===== src/rtl/eoc_collector.sv =====
// eoc_collector: gathers end-of-computation reports from NumChan channels.
// Each channel writes a word whose bit 0 is "done" and whose upper bits are
// an exit code. Once every channel has reported done, eoc_valid_o rises and
// eoc_code_o/eoc_chan_o hold the first nonzero exit code and its channel.
// An optional idle timeout and a sticky duplicate-done flag report misbehaving
// software. The boot-mode strap is captured once, on the first cycle after reset.
//
// Handshake: a write on channel i is accepted on a rising clk_i edge where
// wr_valid_i[i] and wr_ready_o[i] are both 1. wr_ready_o is all-ones only in
// RUN and does not depend on wr_valid_i. A write presented in a cycle that
// also has clear_i asserted is not accepted.
module eoc_collector #(
    parameter int NumChan       = 4,
    parameter int CodeWidth     = 32,
    parameter int TimeoutCycles = 0,
    localparam int ChanW        = (NumChan > 1) ? $clog2(NumChan) : 1
) (
    input  logic                         clk_i,
    input  logic                         rst_i,
    input  logic [1:0]                   boot_mode_i,
    output logic [1:0]                   boot_mode_o,
    input  logic [NumChan-1:0]           wr_valid_i,
    input  logic [NumChan*CodeWidth-1:0] wr_data_i,
    output logic [NumChan-1:0]           wr_ready_o,
    input  logic                         clear_i,
    output logic [NumChan-1:0]           done_mask_o,
    output logic                         eoc_valid_o,
    output logic [CodeWidth-2:0]         eoc_code_o,
    output logic [ChanW-1:0]             eoc_chan_o,
    output logic                         timeout_o,
    output logic                         dup_err_o,
    output logic [1:0]                   state_o
);

    // FSM encoding; state_o exposes the current state for observation.
    localparam logic [1:0] LATCH = 2'd0;
    localparam logic [1:0] RUN   = 2'd1;
    localparam logic [1:0] DONE  = 2'd2;
    localparam logic [1:0] TMO   = 2'd3;

    localparam logic [31:0] TMO_LIMIT = 32'(TimeoutCycles);
    localparam bit          TMO_EN    = (TimeoutCycles != 0);

    logic [1:0]           state, state_next;
    logic [1:0]           boot_mode, boot_mode_next;
    logic [NumChan-1:0]   mask, mask_next;
    logic                 valid, valid_next;
    logic [CodeWidth-2:0] code, code_next;
    logic [ChanW-1:0]     chan, chan_next;
    logic                 timeout, timeout_next;
    logic                 dup, dup_next;
    logic [31:0]          idle_cnt, idle_cnt_next;
    logic [31:0]          idle_inc;

    logic                 run;
    logic                 any_accepted;
    logic                 any_dup;
    logic [NumChan-1:0]   accepted;
    logic [NumChan-1:0]   done_wr;
    logic [NumChan-1:0]   fresh_done;
    logic                 pick_hit;
    logic [CodeWidth-2:0] pick_code;
    logic [ChanW-1:0]     pick_chan;

    assign run = (state == RUN);

    // Per-channel accept and done decode; clear_i suppresses every write.
    always_comb begin
        accepted = '0;
        done_wr  = '0;
        for (int i = 0; i < NumChan; i++) begin
            accepted[i] = wr_valid_i[i] & run & ~clear_i;
            done_wr[i]  = accepted[i] & wr_data_i[i*CodeWidth];
        end
    end

    // Only the first done per channel counts; a repeat is flagged and dropped.
    assign fresh_done   = done_wr & ~mask;
    assign any_dup      = |(done_wr & mask);
    assign any_accepted = |accepted;

    // Lowest-index fresh done-write with a nonzero code: scanning downward
    // lets the lowest index overwrite any higher one.
    always_comb begin
        pick_hit  = 1'b0;
        pick_code = '0;
        pick_chan = '0;
        for (int i = NumChan - 1; i >= 0; i--) begin
            if (fresh_done[i] && (wr_data_i[i*CodeWidth+1 +: CodeWidth-1] != '0)) begin
                pick_hit  = 1'b1;
                pick_code = wr_data_i[i*CodeWidth+1 +: CodeWidth-1];
                pick_chan = ChanW'(i);
            end
        end
    end

    // Saturating idle increment.
    assign idle_inc = (&idle_cnt) ? idle_cnt : idle_cnt + 32'd1;

    // Next-state and datapath update. A captured code is nonzero by
    // construction, so code != 0 doubles as the "already captured" flag.
    always_comb begin
        state_next     = state;
        boot_mode_next = boot_mode;
        mask_next      = mask;
        valid_next     = valid;
        code_next      = code;
        chan_next      = chan;
        timeout_next   = timeout;
        dup_next       = dup;
        idle_cnt_next  = idle_cnt;

        case (state)
            LATCH: begin
                boot_mode_next = boot_mode_i;
                state_next     = RUN;
            end

            RUN: begin
                if (clear_i) begin
                    mask_next     = '0;
                    valid_next    = 1'b0;
                    code_next     = '0;
                    chan_next     = '0;
                    timeout_next  = 1'b0;
                    dup_next      = 1'b0;
                    idle_cnt_next = '0;
                end else begin
                    mask_next     = mask | fresh_done;
                    idle_cnt_next = any_accepted ? 32'd0 : idle_inc;
                    if (any_dup) begin
                        dup_next = 1'b1;
                    end
                    if (pick_hit && (code == '0)) begin
                        code_next = pick_code;
                        chan_next = pick_chan;
                    end
                    // Completion takes priority over a coincident timeout.
                    if (&mask_next) begin
                        state_next = DONE;
                        valid_next = 1'b1;
                    end else if (TMO_EN && (idle_cnt_next >= TMO_LIMIT)) begin
                        state_next   = TMO;
                        timeout_next = 1'b1;
                    end
                end
            end

            DONE, TMO: begin
                if (clear_i) begin
                    state_next    = RUN;
                    mask_next     = '0;
                    valid_next    = 1'b0;
                    code_next     = '0;
                    chan_next     = '0;
                    timeout_next  = 1'b0;
                    dup_next      = 1'b0;
                    idle_cnt_next = '0;
                end
            end

            default: begin
                state_next = LATCH;
            end
        endcase
    end

    // State and datapath registers with asynchronous reset.
    always_ff @(posedge clk_i or posedge rst_i) begin
        if (rst_i) begin
            state     <= LATCH;
            boot_mode <= '0;
            mask      <= '0;
            valid     <= 1'b0;
            code      <= '0;
            chan      <= '0;
            timeout   <= 1'b0;
            dup       <= 1'b0;
            idle_cnt  <= '0;
        end else begin
            state     <= state_next;
            boot_mode <= boot_mode_next;
            mask      <= mask_next;
            valid     <= valid_next;
            code      <= code_next;
            chan      <= chan_next;
            timeout   <= timeout_next;
            dup       <= dup_next;
            idle_cnt  <= idle_cnt_next;
        end
    end

    assign boot_mode_o = boot_mode;
    assign wr_ready_o  = {NumChan{run}};
    assign done_mask_o = mask;
    assign eoc_valid_o = valid;
    assign eoc_code_o  = code;
    assign timeout_o   = timeout;
    assign dup_err_o   = dup;
    assign state_o     = state;

    // A single channel can only ever be channel 0.
    generate
        if (NumChan == 1) begin : g_one_chan
            assign eoc_chan_o = '0;
        end else begin : g_multi_chan
            assign eoc_chan_o = chan;
        end
    endgenerate

endmodule


===== config.mk =====
export PLATFORM = asap7
export DESIGN_NAME = eoc_collector
export DESIGN_NICKNAME = d
export VERILOG_FILES = /design/src/rtl/eoc_collector.sv
export SDC_FILE = /design/constraint.sdc
export NUM_CORES = 1
export LEC_CHECK = 0
export BUFFER_PORTS_ARGS = -buffer_cell BUFx2_ASAP7_75t_R
export CAP_MARGIN = 25
export CELL_PAD_IN_SITES_DETAIL_PLACEMENT = 0
export CELL_PAD_IN_SITES_GLOBAL_PLACEMENT = 1
export CORE_AREA = 1.5 1.5 14 14.2
export CORNER = BC
export CTS_BUF_LIST = BUFx16f_ASAP7_75t_R
export CTS_CLUSTER_SIZE = 16
export DETAILED_ROUTE_END_ITERATION = 8
export DIE_AREA = 0 0 15.5 15.7
export PLACE_DENSITY_LB_ADDON = 0.1
export SYNTH_ARGS = -nofsm -noshare
export SYNTH_HDL_FRONTEND = slang
export SYNTH_SLANG_ARGS = --single-unit

===== constraint.sdc =====
# times in ps, capacitances in fF
create_clock -name clk_i -period 260 [get_ports clk_i]
set_clock_uncertainty 5 [all_clocks]
set_input_delay 39 -clock clk_i [delete_from_list [all_inputs] [get_ports clk_i]]
set_output_delay 39 -clock clk_i [all_outputs]
set_load 2 [all_outputs]

* Yosys cells after proc, flatten, opt, wreduce, memory -nomap -nowiden
Cells that the tools add are included.
Word-level totals: flip-flop bits (word level) 43, output and inout bits 48
Operators by class: reduce and logical (&&, ||, !) cells 20, eq/ne operators 9, mux-type cells 34, bitwise logic cells 17
Operators by type and width (count):
- two-way mux 31 bit | 7
- nonzero test 31 bit | 4
- one-hot mux 31 bit (2 select lines) | 1
- logical NOT 31 bit | 1
- two-way mux 2 bit | 10
- AND 1 bit | 12
- AND reduction 3 bit | 4
- two-way mux 1 bit | 9
- != test 3 x 2 -> 1 bit (second input constant) | 3
- AND 4 bit | 2
- two-way mux 4 bit | 2
- one-hot mux 4 bit (2 select lines) | 1
- one-hot mux 2 bit (3 select lines) | 1
- logical AND 1 bit | 5
- equality test 2 bit (second input constant) | 2
- != test 2 bit (second input constant) | 2
- inverter 4 bit | 1
- OR 4 bit | 1
- one-hot mux 1 bit (2 select lines) | 2
- one-hot mux 2 bit (2 select lines) | 1
- AND reduction 4 bit | 1
- OR reduction 4 bit | 1
- equality test 2 x 1 -> 1 bit (second input constant) | 1
- logical NOT 2 bit | 1
- 5 further kinds | 5

* Logic depth before layout (Yosys ltp)
Gate-level depths: netlist of run 1.
word-level depth 14, mapped depth 9, gate-level depth less buffers 7

* Worst setup path after synthesis of run 1
Ideal clock, no wire load.
kind register to register, start reg state[0], in the netlist state_o[0], end reg code[0], in the netlist eoc_code_o[0], period minus slack after synthesis 261.7 ps, buffers on the path 2, setup time 15.2 ps, data arrival time 241.5 ps, stages on the path, launching flop included 10, setup slack -1.7 ps, data required time 239.8 ps, path through DFFASRHQNx1 -> INVx2 -> AND3x1 -> AND4x1 -> AND2x2 -> BUFx2 -> OA31x2 -> NOR2x2 -> BUFx4f -> OAI21x1
On the way: longest elaborated chain between the ends 13, elaborated cells between the ends (all ways) 37, classes of those cells eq/ne (5); mux (11); bitwise (13); reduce/logical (8)
RTL lines:
- start, declared | RTL line 44 | logic [1:0] state, state_next;
- start signal, assigned | RTL line 181 | state <= state_next;
- equality test 2 x 1 -> 1 bit | RTL line 65, 113
- AND 1 bit (2 in series) | RTL line 72 | accepted[i] = wr_valid_i[i] & run & ~clear_i;
- AND 1 bit | RTL line 73 | done_wr[i] = accepted[i] & wr_data_i[i*CodeWidth];
- AND 4 bit | RTL line 78 | assign fresh_done = done_wr & ~mask;
- logical AND 1 bit | RTL line 89 | if (fresh_done[i] && (wr_data_i[i*CodeWidth+1 +: CodeWidth-1] != '0)) begin
- two-way mux 31 bit or two-way mux 1 bit (tied branches) (4 in series) | RTL line 89
- two-way mux 31 bit or logical AND 1 bit (tied branches) | RTL line 134 | if (pick_hit && (code == '0)) begin
- two-way mux 31 bit or != test 3 x 2 -> 1 bit (tied branches)
- one-hot mux 31 bit (2 select lines) or AND reduction 3 bit (tied branches)
- end signal, assigned | RTL line 185 | code <= code_next;
- end, declared | RTL line 48 | logic [CodeWidth-2:0] code, code_next;
Several ways; a longest one is shown, not always the timed one. The select of a mux whose other input is x is not followed. A chain may end at the register's enable or synchronous reset.

* Worst setup path in the final report of run 1
start reg code[2], in the netlist eoc_code_o[2], end reg code[18], in the netlist eoc_code_o[18]
On the way: longest elaborated chain between the ends 4
RTL lines (RTL line):
- logical NOT 31 bit | 134
- logical AND 1 bit | 134
- != test 3 x 2 -> 1 bit (no line)
- AND reduction 3 bit (no line)
No other way between the ends.

==> out/qor.txt, run 1 <==
Area taken by multi-input logic gates: 29.1 um^2
Kind of cell adding the most delay to the critical path: simple AND/OR/NAND/NOR gates
DRC viols: 0
Layout cell share with drive strength beyond 1: 46.7%
WP data arrival: 268 ps
CTS Sinks: 43
FF+latch count, synth: 43
Largest net degree at the start of global routing: 44
Sequential cell area: 16.3 um^2
Nets: 765
WL final: 1970 um
Fmax: 3.92 GHz
Ys Warns: 1
Synth top cells by count: INVx1 (44), DFFASRHQNx1 (43), OA21x2 (38), OR3x1 (34), AO221x1 (32)
FF-to-FF End: eoc_code_o[18]
MaxCap Viol Count: 0
First-pass DRT Iterations: 4
VDD IR max: 0.00352 V
# IOs: 185
Routed M2 length: 681 um
I/O Buffers: 183
Depth of the most critical reg-to-reg path: 7
WL M3: 906 um
Slowest stage delay, CP: 48 ps
Post-synth cell types: 32
CTS tree: built
Worst hold path class: primary input to register
Nature of the critical path endpoint: register
Post_cts resized: 0
DR vias/cell: 7.43
Diodes inserted: 0
Filler Cells Inserted: 894
Req. time, crit path: 273 ps
CP Launch Type: register
Worst-margin pin slew: 115 ps
Critical R2R Launch: eoc_code_o[2]
DP HPWL: 1650 um
Synth top area cells: DFFASRHQNx1 (32%), AO221x1 (9.3%), AOI22x1 (9.0%)
Register area share after synthesis: 32.5%
Layout area overhead: 44.2%
WS Path Type: register to register
Syn Inst Count: 378
Site Rows: 46
Tmin final: 255 ps
Total track usage: 9.48%
Starting Density: 32.4%
TritonCTS Buffers: 5
Mean Syn Cell Area: 0.133 um^2
Post-synth top flop: DFFASRHQNx1
Hold Crit Endpoint: boot_mode_o[0]
Worst rel slew slack: 63.9%
Die footprint: 243 um^2
Antenna viol nets, final: 0
Setup Buffers After CTS: 0
Finished layout cell area: 72.3 um^2
DRT iter0 DRCs: 122
Syn Std Cell Area: 50.2 um^2
HP Start: boot_mode_i[0]
Reg clk slew, reported paths: 9 ps
Hold Violations, Final: 0
Final Max Tran Viols: 0
Pwr dens: 11400 mW/mm^2
Synth area leader: DFFASRHQNx1
Max clock buf depth: 2
Worst-Skew Late Latency: 33 ps
CP max-delay cell: DFFASRHQNx1
FFs w/ async S/R, synth: 100%
Leakage: 40.7 nW
Hold_buf cts: 0
Cell repeated most along the worst path: AND5x1
CP cell instances: AND4x1 > AND5x1 > AND5x1 > OA31x2 > NOR2x2 > BUFx6f > OAI21x1
Gr ovfl total: 0
Status: finished clean
Post-synth top area share: 32.5%
WHS Path Cells: 2
Core box area: 155 um^2
Final setup violation count: 0
Avg WL per Cell: 2.73 um
GP Congestion: 0.565
CTS root buf: BUFx16f
Die width: 15.5 um
Htree depth: 2
Most frequent cell after synthesis: INVx1
Final period util: 98.1%
DP Area: 70.3 um^2
Final setup TNS: 0 ps
Total power: 0.822 mW
Max FO, Critical Path: 9
Die Ht: 15.7 um
Flop2flop setup slack: 5 ps
Buf+Inv Stages, Crit Path: 1
DR WL M4: 219 um
Vias in the first global route: 5094
First-pass GRT wire length: 2860 um
Vias: 5356
==> power by group <==
group          internal [mW]  switching (mW)  leakage, nW
clock                  0.179           0.107         1.74
combinational          0.152           0.149         34.3
sequential             0.210          0.0248         4.64
==> per-layer routing <==
metal  vias up  track usage (%)  part of all wire (%)
M1        1912                -                     -
M2        2858             18.8                    35
M3         445             18.9                    46
M4         141             4.23                    11
M5           0             4.37                   8.0
M6           0                0                     0
M7           -                0                     0
==> cells in the final DEF, fill, tap and decap left out <==
cell         count
OR2x2            2
NOR2x2           1
AND3x1           1
NAND2x1          8
BUFx3           43
BUFx16f          5
INVx1           45
OA31x2           1
OA21x2          38
OA222x2          1
AND2x2           6
NOR2x1           3
OR3x1           34
INVx2            2
AO22x1           1
OR5x1           12
OAI22x1          1
AND5x1           6
AOI22x1         31
AO21x1           3
AO32x1           1
AND4x1           7
OAI21x1         31
TIEHIx1         43
AOI221x1         1
BUFx6f          10
AND3x2           1
TIELOx1          1
AOI21x1          5
DFFASRHQNx1     43
OR4x1           24
INVx4            1
BUFx2          183
AO221x1         32
NAND3x1          2
==> area by class of cell <==
cell class | instances | share of cell area [%]
clock buffers | 5 | 2.22
flip-flops and latches | 43 | 22.5
repair buffers | 236 | 25.7
multi-input cells | 253 | 40.2
tie cells | 44 | 2.66
inverters | 45 | 2.74
clock inverters | 3 | 0.262
well taps | 92 | 3.71
==> flip-flops by register name, summed over array words and instances, names as in the netlist <==
register,cells
boot_mode_o,2
state_o,2
dup_err_o,1
eoc_code_o,31
eoc_chan_o,2
done_mask_o,4
eoc_valid_o,1
==> logic make-up (layout without fill, tap and decap cells) <==
| family | after synthesis | in the layout | synth area share, % |
|---|---|---|---|
| simple gates | 107 | 107 | 21.0 |
| flops | 43 | 43 | 32.5 |
| buf+inv | 80 | 289 | 9.39 |
| other cells | 2 | 44 | 0.174 |
| compound gates | 146 | 146 | 36.9 |
==> worst max-delay path by stage <==
stage,from,cells after the start,to,slack [ps]
2_1_floorplan,state_o[0],9,eoc_code_o[0],1
3_3_place_gp,wr_data_i[82],9,eoc_code_o[18],-17
3_5_place_dp,wr_data_i[82],9,eoc_code_o[18],-19
4_1_cts,state_o[1],7,eoc_code_o[18],4
5_1_grt,state_o[1],7,eoc_code_o[17],-0.03
6_report,eoc_code_o[2],7,eoc_code_o[18],5
==> metrics by stage <==
step	worst slack [ps]	instances	hold slack, ps	utilization (%)
2_1_floorplan	1.31	420	28.0	-
3_5_place_dp	-18.7	710	34.3	45.4
5_1_grt	-0.0266	721	14.9	46.7
3_3_place_gp	-16.8	710	34.3	45.4
4_1_cts	4.08	718	14.6	46.5
6_report	4.92	721	15.5	46.7
(Power assumes the default switching activity.)
==> run 2: changes to the inputs <==
--- a/config.mk
+++ b/config.mk
@@ -5,16 +5,17 @@
 export SDC_FILE = /design/constraint.sdc
 export NUM_CORES = 1
 export LEC_CHECK = 0
+export ABC_AREA = 1
 export BUFFER_PORTS_ARGS = -buffer_cell BUFx2_ASAP7_75t_R
 export CAP_MARGIN = 25
 export CELL_PAD_IN_SITES_DETAIL_PLACEMENT = 0
 export CELL_PAD_IN_SITES_GLOBAL_PLACEMENT = 1
-export CORE_AREA = 1.5 1.5 14 14.2
+export CORE_AREA = 1.5 1.5 15.7 15.9
 export CORNER = BC
 export CTS_BUF_LIST = BUFx16f_ASAP7_75t_R
 export CTS_CLUSTER_SIZE = 16
 export DETAILED_ROUTE_END_ITERATION = 8
-export DIE_AREA = 0 0 15.5 15.7
+export DIE_AREA = 0 0 17.2 17.4
 export PLACE_DENSITY_LB_ADDON = 0.1
 export SYNTH_ARGS = -nofsm -noshare
 export SYNTH_HDL_FRONTEND = slang
==> out/qor.txt, run 2 <==
# IOs: 185 (unchanged)
Vias: 5844 (+9.1%)
Req. time, crit path: 273 ps (about the same)
Post-synth top flop: DFFASRHQNx1
FF-to-FF End: eoc_code_o[14]
Most common cell after layout, fill and taps aside: BUFx2
CTS root buf: BUFx16f
Status: finished clean
Layout area overhead: 27.8%
VDD IR max: 0.00434 V (+23%)
DRC viols: 0 (unchanged)
TritonCTS Buffers: 5 (unchanged)
Layout cell share with drive strength beyond 1: 30.4% (-16 points)
Max FO, Critical Path: 31 (+22)
Vias in the first global route: 5670 (+11%)
Leakage: 52.3 nW (+29%)
WS Path Type: register to register
Starting Density: 35.9% (+3.6 points)
Reported net switching power: 0.319 mW (+13%)
DRT iter0 DRCs: 74 (-39%)
Antenna viol nets, final: 0 (unchanged)
Worst hold path class: primary input to register
First-pass GRT wire length: 3040 um (+6.2%)
Nature of the critical path endpoint: register
Critical R2R Launch: state_o[1]
Diodes inserted: 0 (unchanged)
Comb power frac: 41.7% (+5.1 points)
Routed M2 length: 822 um (+21%)
Final Non-Filler Cells: 958 (+33%)
I/O Buffers: 183 (unchanged)
Flop2flop setup slack: 13 ps (+8 ps)
Register area share after synthesis: 22.8% (-9.7 points)
Most frequent cell after synthesis: OAI21x1
Final Max Tran Viols: 0 (unchanged)
Clock Power Share: 32.6% (-2.2 points)
Nets: 990 (+29%)
Placed insts: 942 (+33%)
DP HPWL: 1730 um (+5.1%)
Synth top area cells: DFFASRHQNx1 (23%), OAI21x1 (22%), NOR2x1 (11%)
CTS tree: built
Worst-margin pin slew: 111 ps (-4.26 ps)
Most frequent cells in the layout: BUFx2 (183), OAI21x1 (132), INVx1 (116)
FFs w/ async S/R, synth: 100% (unchanged)
Number of flip-flops in the largest register: 31 (unchanged)
Area taken by multi-input logic gates: 45.9 um^2 (+58%)
Site Rows: 52 (+13%)
Tmin final: 247 ps (-7.76 ps)
Total track usage: 7.88% (-1.6 points)
Mean Syn Cell Area: 0.112 um^2 (-16%)
Final period util: 95.1% (-3.0 points)
Worst slack, placed: 19.1 ps (+37.8 ps)
Flop pwr share: 25.8% (-2.7 points)
MaxCap Viol Count: 0 (unchanged)
Depth of the most critical reg-to-reg path: 12 (+5)
Htree depth: 2 (unchanged)
Worst rel slew slack: 65.3% (+1.3 points)
Pwr dens: 9280 mW/mm^2 (-18%)
Gr ovfl total: 0 (unchanged)
Core box area: 199 um^2 (+28%)
Fmax: 4.04 GHz (+3.1%)
GP Congestion: 0.537 (-4.9%)
Sequential cell area: 16.3 um^2 (unchanged)
Final setup violation count: 0 (unchanged)
CP Capture Point: eoc_code_o[14]
Hold Violations, Final: 0 (unchanged)
DR vias/cell: 6.10 (-18%)
RSZ-0062 raised after global routing: no
Synth area leader: DFFASRHQNx1
Post-synth top area share: 22.8% (-9.7 points)
Power Internal: 0.528 mW (-2.5%)
Ys Warns: 1 (unchanged)
Syn Std Cell Area: 71.4 um^2 (+42%)
Hold_buf cts: 0 (unchanged)
CTS Sinks: 43 (unchanged)
First-pass DRT Iterations: 2 (-2)
Max clock buf depth: 2 (unchanged)
DR WL M4: 157 um (-28%)
CP Launch Type: register
WHS Path Cells: 2 (unchanged)
Synth top cells by count: OAI21x1 (132), INVx1 (114), NOR2x1 (88), NAND2x1 (81), DFFASRHQNx1 (43)
FF+latch count, synth: 43 (unchanged)
Largest net degree at the start of global routing: 64 (+45%)
Filler Cells Inserted: 1174 (+31%)
WL final: 2010 um (+2.4%)
Die width: 17.2 um (+11%)
CP startpoint: state_o[1]
Final setup TNS: 0 ps (unchanged)
WL M3: 909 um (+0.33%)
Reg clk slew, reported paths: 8 ps (about the same)
Avg WL per Cell: 2.10 um (-23%)
WP data arrival: 260 ps (-8 ps)
Die Ht: 17.4 um (+11%)
Post-synth cell types: 25 (-22%)
Worst-Skew Late Latency: 33 ps (about the same)
Die footprint: 299 um^2 (+23%)
Switching share of power: 37.7% (+3.5 points)
Fin worst setup slack: 12.7 ps (+7.76 ps)
Syn Inst Count: 638 (+69%)
[run 2: cell count changes in the layout (fill, tap and decap cells not counted), moves of 34 or more]
cell     previous run  this run
OAI21x1            31       132
NOR2x1              3        88
NAND2x1             8        81
INVx1              45       116
OA21x2             38         3
OR3x1              34         0
[run 2: repair_timing]
item,CTS,global route
setup endpoints to repair,0,32
setup buffers,0,5
gates resized for setup,0,2
[run 2: power groups by stage]
stage / sequential (mW) / combinational (mW) / clock (mW)
CTS: 0.219 / 0.349 / 0.279
global placement: 0.221 / 0.348 / 0
floorplan: 0.219 / 0.230 / 0
global route: 0.220 / 0.371 / 0.288
detailed placement: 0.221 / 0.349 / 0
finish: 0.218 / 0.353 / 0.276
[run 2: stage by stage]
stage          utilization (%)  hold WS, ps  power [mW]  area [um^2]
2_1_floorplan                -         31.8       0.449         73.2
3_3_place_gp              44.3         33.2       0.569         87.9
3_5_place_dp              44.3         33.6       0.570         87.9
4_1_cts                   45.1         14.9       0.847         89.7
5_1_grt                   45.9         14.4       0.879         91.2
6_report                  45.9         16.2       0.846         91.2
[run 2: worst min-delay path by stage]
stage              startpoint        endpoint  slack [ps]
2_1_floorplan   eoc_chan_o[1]   eoc_chan_o[1]          32
3_3_place_gp    eoc_chan_o[0]   eoc_chan_o[0]          33
3_5_place_dp    eoc_chan_o[0]   eoc_chan_o[0]          34
4_1_cts        boot_mode_i[0]  boot_mode_o[0]          15
5_1_grt        boot_mode_i[0]  boot_mode_o[0]          14
6_report       boot_mode_i[0]  boot_mode_o[0]          16
[run 2: layout make-up]
cell class / count / area share, %
Clock buffer: 5 / 1.76
Clock inverter: 3 / 0.160
Inverter: 116 / 5.62
Multi-Input combinational cell: 437 / 50.4
Sequential cell: 43 / 17.9
Tap cell: 104 / 3.32
Tie cell: 44 / 2.11
Timing Repair Buffer: 206 / 18.8
[run 2: critical path, stage by stage, from the launching register on]
cell and delay (ps):
DFFASRHQNx1 48, INVx4 10, NOR2x2 9, BUFx6f 14, AND4x1 27, OAI21x1 18
BUFx6f 20, BUFx16f 22, OAI21x1 12, INVx1 8, AOI21x1 11, OAI21x1 11
NAND2x1 10
[run 2: per-layer routing]
layer  vias to the layer above  GRT usage, %  share of wire [%]
M1                        2378             -                  -
M2                        3030          18.5                 41
M3                         328          14.6                 45
M4                         108          2.55                7.8
M5                           0          2.86                6.1
M6                           0             0                  0
M7                           -             0                  0
[run 2: logic make-up (layout without fill, tap and decap cells)]
family	count (synthesis)	in the layout	synth area share [%]
AND/OR/NAND/NOR	257	257	35.3
flip-flops	43	43	22.8
buffers and inverters	156	330	12.7
other	2	44	0.123
AO/OA/AOI/OAI	180	180	29.1
==> run 3: changes to the inputs <==
--- a/config.mk
+++ b/config.mk
@@ -10,13 +10,15 @@
 export CAP_MARGIN = 25
 export CELL_PAD_IN_SITES_DETAIL_PLACEMENT = 0
 export CELL_PAD_IN_SITES_GLOBAL_PLACEMENT = 1
-export CORE_AREA = 1.5 1.5 15.7 15.9
+export CORE_AREA = 1.5 1.5 15.2 15.4
 export CORNER = BC
 export CTS_BUF_LIST = BUFx16f_ASAP7_75t_R
 export CTS_CLUSTER_SIZE = 16
 export DETAILED_ROUTE_END_ITERATION = 8
-export DIE_AREA = 0 0 17.2 17.4
+export DIE_AREA = 0 0 16.7 16.9
+export MAX_ROUTING_LAYER = M5
 export PLACE_DENSITY_LB_ADDON = 0.1
 export SYNTH_ARGS = -nofsm -noshare
 export SYNTH_HDL_FRONTEND = slang
 export SYNTH_SLANG_ARGS = --single-unit
+export TNS_END_PERCENT = 20
==> constraint.sdc (replaced) <==
# times in ps, capacitances in fF
create_clock -name clk_i -period 240 [get_ports clk_i]
set_clock_uncertainty 5 [all_clocks]
set_input_delay 36 -clock clk_i [delete_from_list [all_inputs] [get_ports clk_i]]
set_output_delay 36 -clock clk_i [all_outputs]
set_load 2 [all_outputs]
==> out/qor.txt, run 3 (synthesized netlist as in run 2, its figures left out) <==
Switching share of power: 37.6% (-0.11 points)
# IOs: 185 (unchanged)
Nets: 1006 (+1.6%)
Layout area overhead: 31.7%
DR vias/cell: 6.11 (+0.16%)
WHS Path Cells: 2 (unchanged)
Req. time, crit path: 252 ps (-21 ps)
Leakage: 56.5 nW (+7.9%)
Most frequent cells in the layout: BUFx2 (183), OAI21x1 (132), INVx1 (114)
Power Internal: 0.584 mW (+11%)
Flop2flop setup slack: 2 ps (-11 ps)
First-pass GRT wire length: 3070 um (+1.2%)
CTS tree: built
Total track usage: 11.1% (+3.3 points)
RSZ-0062 raised after global routing: yes
Hold Violations, Final: 0 (unchanged)
Depth of the most critical reg-to-reg path: 11 (-1)
Final Non-Filler Cells: 972 (+1.5%)
Die footprint: 282 um^2 (-5.7%)
Buf+Inv Stages, Crit Path: 4 (-1)
Hold_ws: 12.6 ps (-3.59 ps)
Largest net degree at the start of global routing: 44 (-31%)
Diodes inserted: 0 (unchanged)
I/O Buffers: 183 (unchanged)
Die Ht: 16.9 um (-2.9%)
Hold_buf cts: 0 (unchanged)
Number of flip-flops in the largest register: 31 (unchanged)
Worst hold path class: primary input to register
Final Max Tran Viols: 0 (unchanged)
Fmax: 4.20 GHz (+3.8%)
Placed insts: 945 (+0.32%)
FF-to-FF End: eoc_code_o[18]
Cell repeated most along the worst path: OAI21x1
Max clock buf depth: 2 (unchanged)
Final period util: 99.2% (+4.1 points)
Kind of cell adding the most delay to the critical path: buffers and inverters
First-pass DRT Iterations: 3 (+1)
WL final: 2050 um (+1.7%)
DRT iter0 DRCs: 109 (+47%)
Reported net switching power: 0.351 mW (+10%)
Clock Power Share: 32.1% (-0.5 points)
Worst-margin pin slew: 121 ps (+9.84 ps)
Hold Crit Endpoint: boot_mode_o[1]
GP Congestion: 0.631 (+18%)
Vias: 5939 (+1.6%)
DP HPWL: 1710 um (-1.2%)
HP Start: boot_mode_i[1]
Max FO, Critical Path: 22 (-29%)
CP Launch Type: register
VDD IR max: 0.00457 V (+5.3%)
Slowest stage delay, CP: 49 ps (about the same)
Site Rows: 51 (-1.9%)
Tmin final: 238 ps (-9.15 ps)
Gr ovfl total: 0 (unchanged)
Avg WL per Cell: 2.11 um (+0.27%)
Reg clk slew, reported paths: 9 ps (about the same)
CTS Sinks: 43 (unchanged)
Layout cell share with drive strength beyond 1: 32.0% (+1.5 points)
Die width: 16.7 um (-2.9%)
Core box area: 188 um^2 (-5.3%)
Critical R2R Launch: state_o[1]
Antenna viol nets, final: 0 (unchanged)
Comb power frac: 42.6% (+0.9 points)
Final setup TNS: 0 ps (unchanged)
Final setup violation count: 0 (unchanged)
Flop pwr share: 25.3% (-0.5 points)
WS Path Type: register to register
Finished layout cell area: 94.0 um^2 (+3.0%)
TritonCTS Buffers: 5 (unchanged)
Vias in the first global route: 5802 (+2.3%)
WP data arrival: 250 ps (-10 ps)
Nature of the critical path endpoint: register
Status: finished clean
CP cell instances: INVx4 > NOR2x2 > AND4x1 > OAI21x1 > BUFx6f > BUFx10 > OAI21x1 > INVx1 > AOI21x1 > OAI21x1 > NAND2x1
DRC viols: 0 (unchanged)
Starting Density: 37.9% (+2.0 points)
Most common cell after layout, fill and taps aside: BUFx2
DP Area: 89.0 um^2 (+1.2%)
Worst-Skew Late Latency: 33 ps (about the same)
Pwr dens: 9950 mW/mm^2 (+7.2%)
MaxCap Viol Count: 0 (unchanged)
CTS root buf: BUFx16f
Worst rel slew slack: 62.2% (-3.1 points)
CP max-delay cell: DFFASRHQNx1
Htree depth: 2 (unchanged)
==> run 3: changes by cell type in the layout (fill, tap and decap cells not counted) <==
cell and delta:
INVx2 +2, BUFx24 +1, BUFx4f +3, BUFx10 +1, BUFx6f +1, BUFx3 +6, INVx1 -2, BUFx8 +1
BUFx16f +3
==> run 3: final cells by class <==
cell class                      instances  area, um^2
Multi-Input combinational cell        437        45.9
Fill cell                            1082        94.1
Clock buffer                            5        1.60
Tap cell                              102        2.97
Inverter                              116        5.16
Sequential cell                        43        16.3
Timing Repair Buffer                  222        20.0
Tie cell                               44        1.92
Clock inverter                          3       0.146
==> run 3: repair_timing <==
item / in CTS / in global routing
resized for setup: 0 / 9
pin swaps: 3 / 13
setup buffers: 5 / 7
cloned: 3 / 5
endpoints found under the setup margin: 23 / 33
==> run 3: worst max-delay path by stage <==
stage / start / end / slack [ps] / cells after the start
6_report: state_o[1] / eoc_code_o[18] / 2 / 11
5_1_grt: state_o[1] / eoc_chan_o[1] / -5 / 12
4_1_cts: state_o[1] / eoc_code_o[6] / 2 / 11
3_5_place_dp: wr_data_i[76] / eoc_code_o[22] / -13 / 12
3_3_place_gp: wr_data_i[76] / eoc_code_o[18] / -13 / 12
2_1_floorplan: state_o[1] / eoc_code_o[13] / 10 / 13
==> run 3: routing by layer <==
metal / global-route usage (%) / share of wire, % / wire length [um] / vias up
M3: 15.7 / 45 / 916 / 339
M1: - / - / - / 2410
M7: - / 0 / 0 / -
M4: 2.43 / 7.7 / 157 / 111
M2: 20.2 / 41 / 832 / 3079
M5: 3.52 / 6.9 / 141 / 0
M6: - / 0 / 0 / 0
==> run 3: through the flow <==
stage / power, mW / setup slack (ps) / util [%]
2_1_floorplan: 0.487 / 10.1 / -
3_3_place_gp: 0.620 / -13.2 / 47.3
3_5_place_dp: 0.622 / -13.0 / 47.3
4_1_cts: 0.931 / 2.11 / 49.0
5_1_grt: 0.968 / -5.25 / 50.0
6_report: 0.935 / 1.83 / 50.0
==> run 3: worst reg2reg max path, delay by kind of cell, from the launching register on <==
kind	cells	stage delay (ps)
AO/OA/AOI/OAI	4	57
buffers and inverters	4	59
flip-flops	1	49
AND/OR/NAND/NOR	3	55
==> run 3: power by group through the flow <==
| stage | combinational (mW) | clock (mW) | sequential, mW |
|---|---|---|---|
| global route | 0.419 | 0.311 | 0.238 |
| detailed placement | 0.382 | 0 | 0.240 |
| finish | 0.399 | 0.300 | 0.237 |
| global placement | 0.381 | 0 | 0.240 |
| floorplan | 0.250 | 0 | 0.237 |
| CTS | 0.392 | 0.303 | 0.237 |
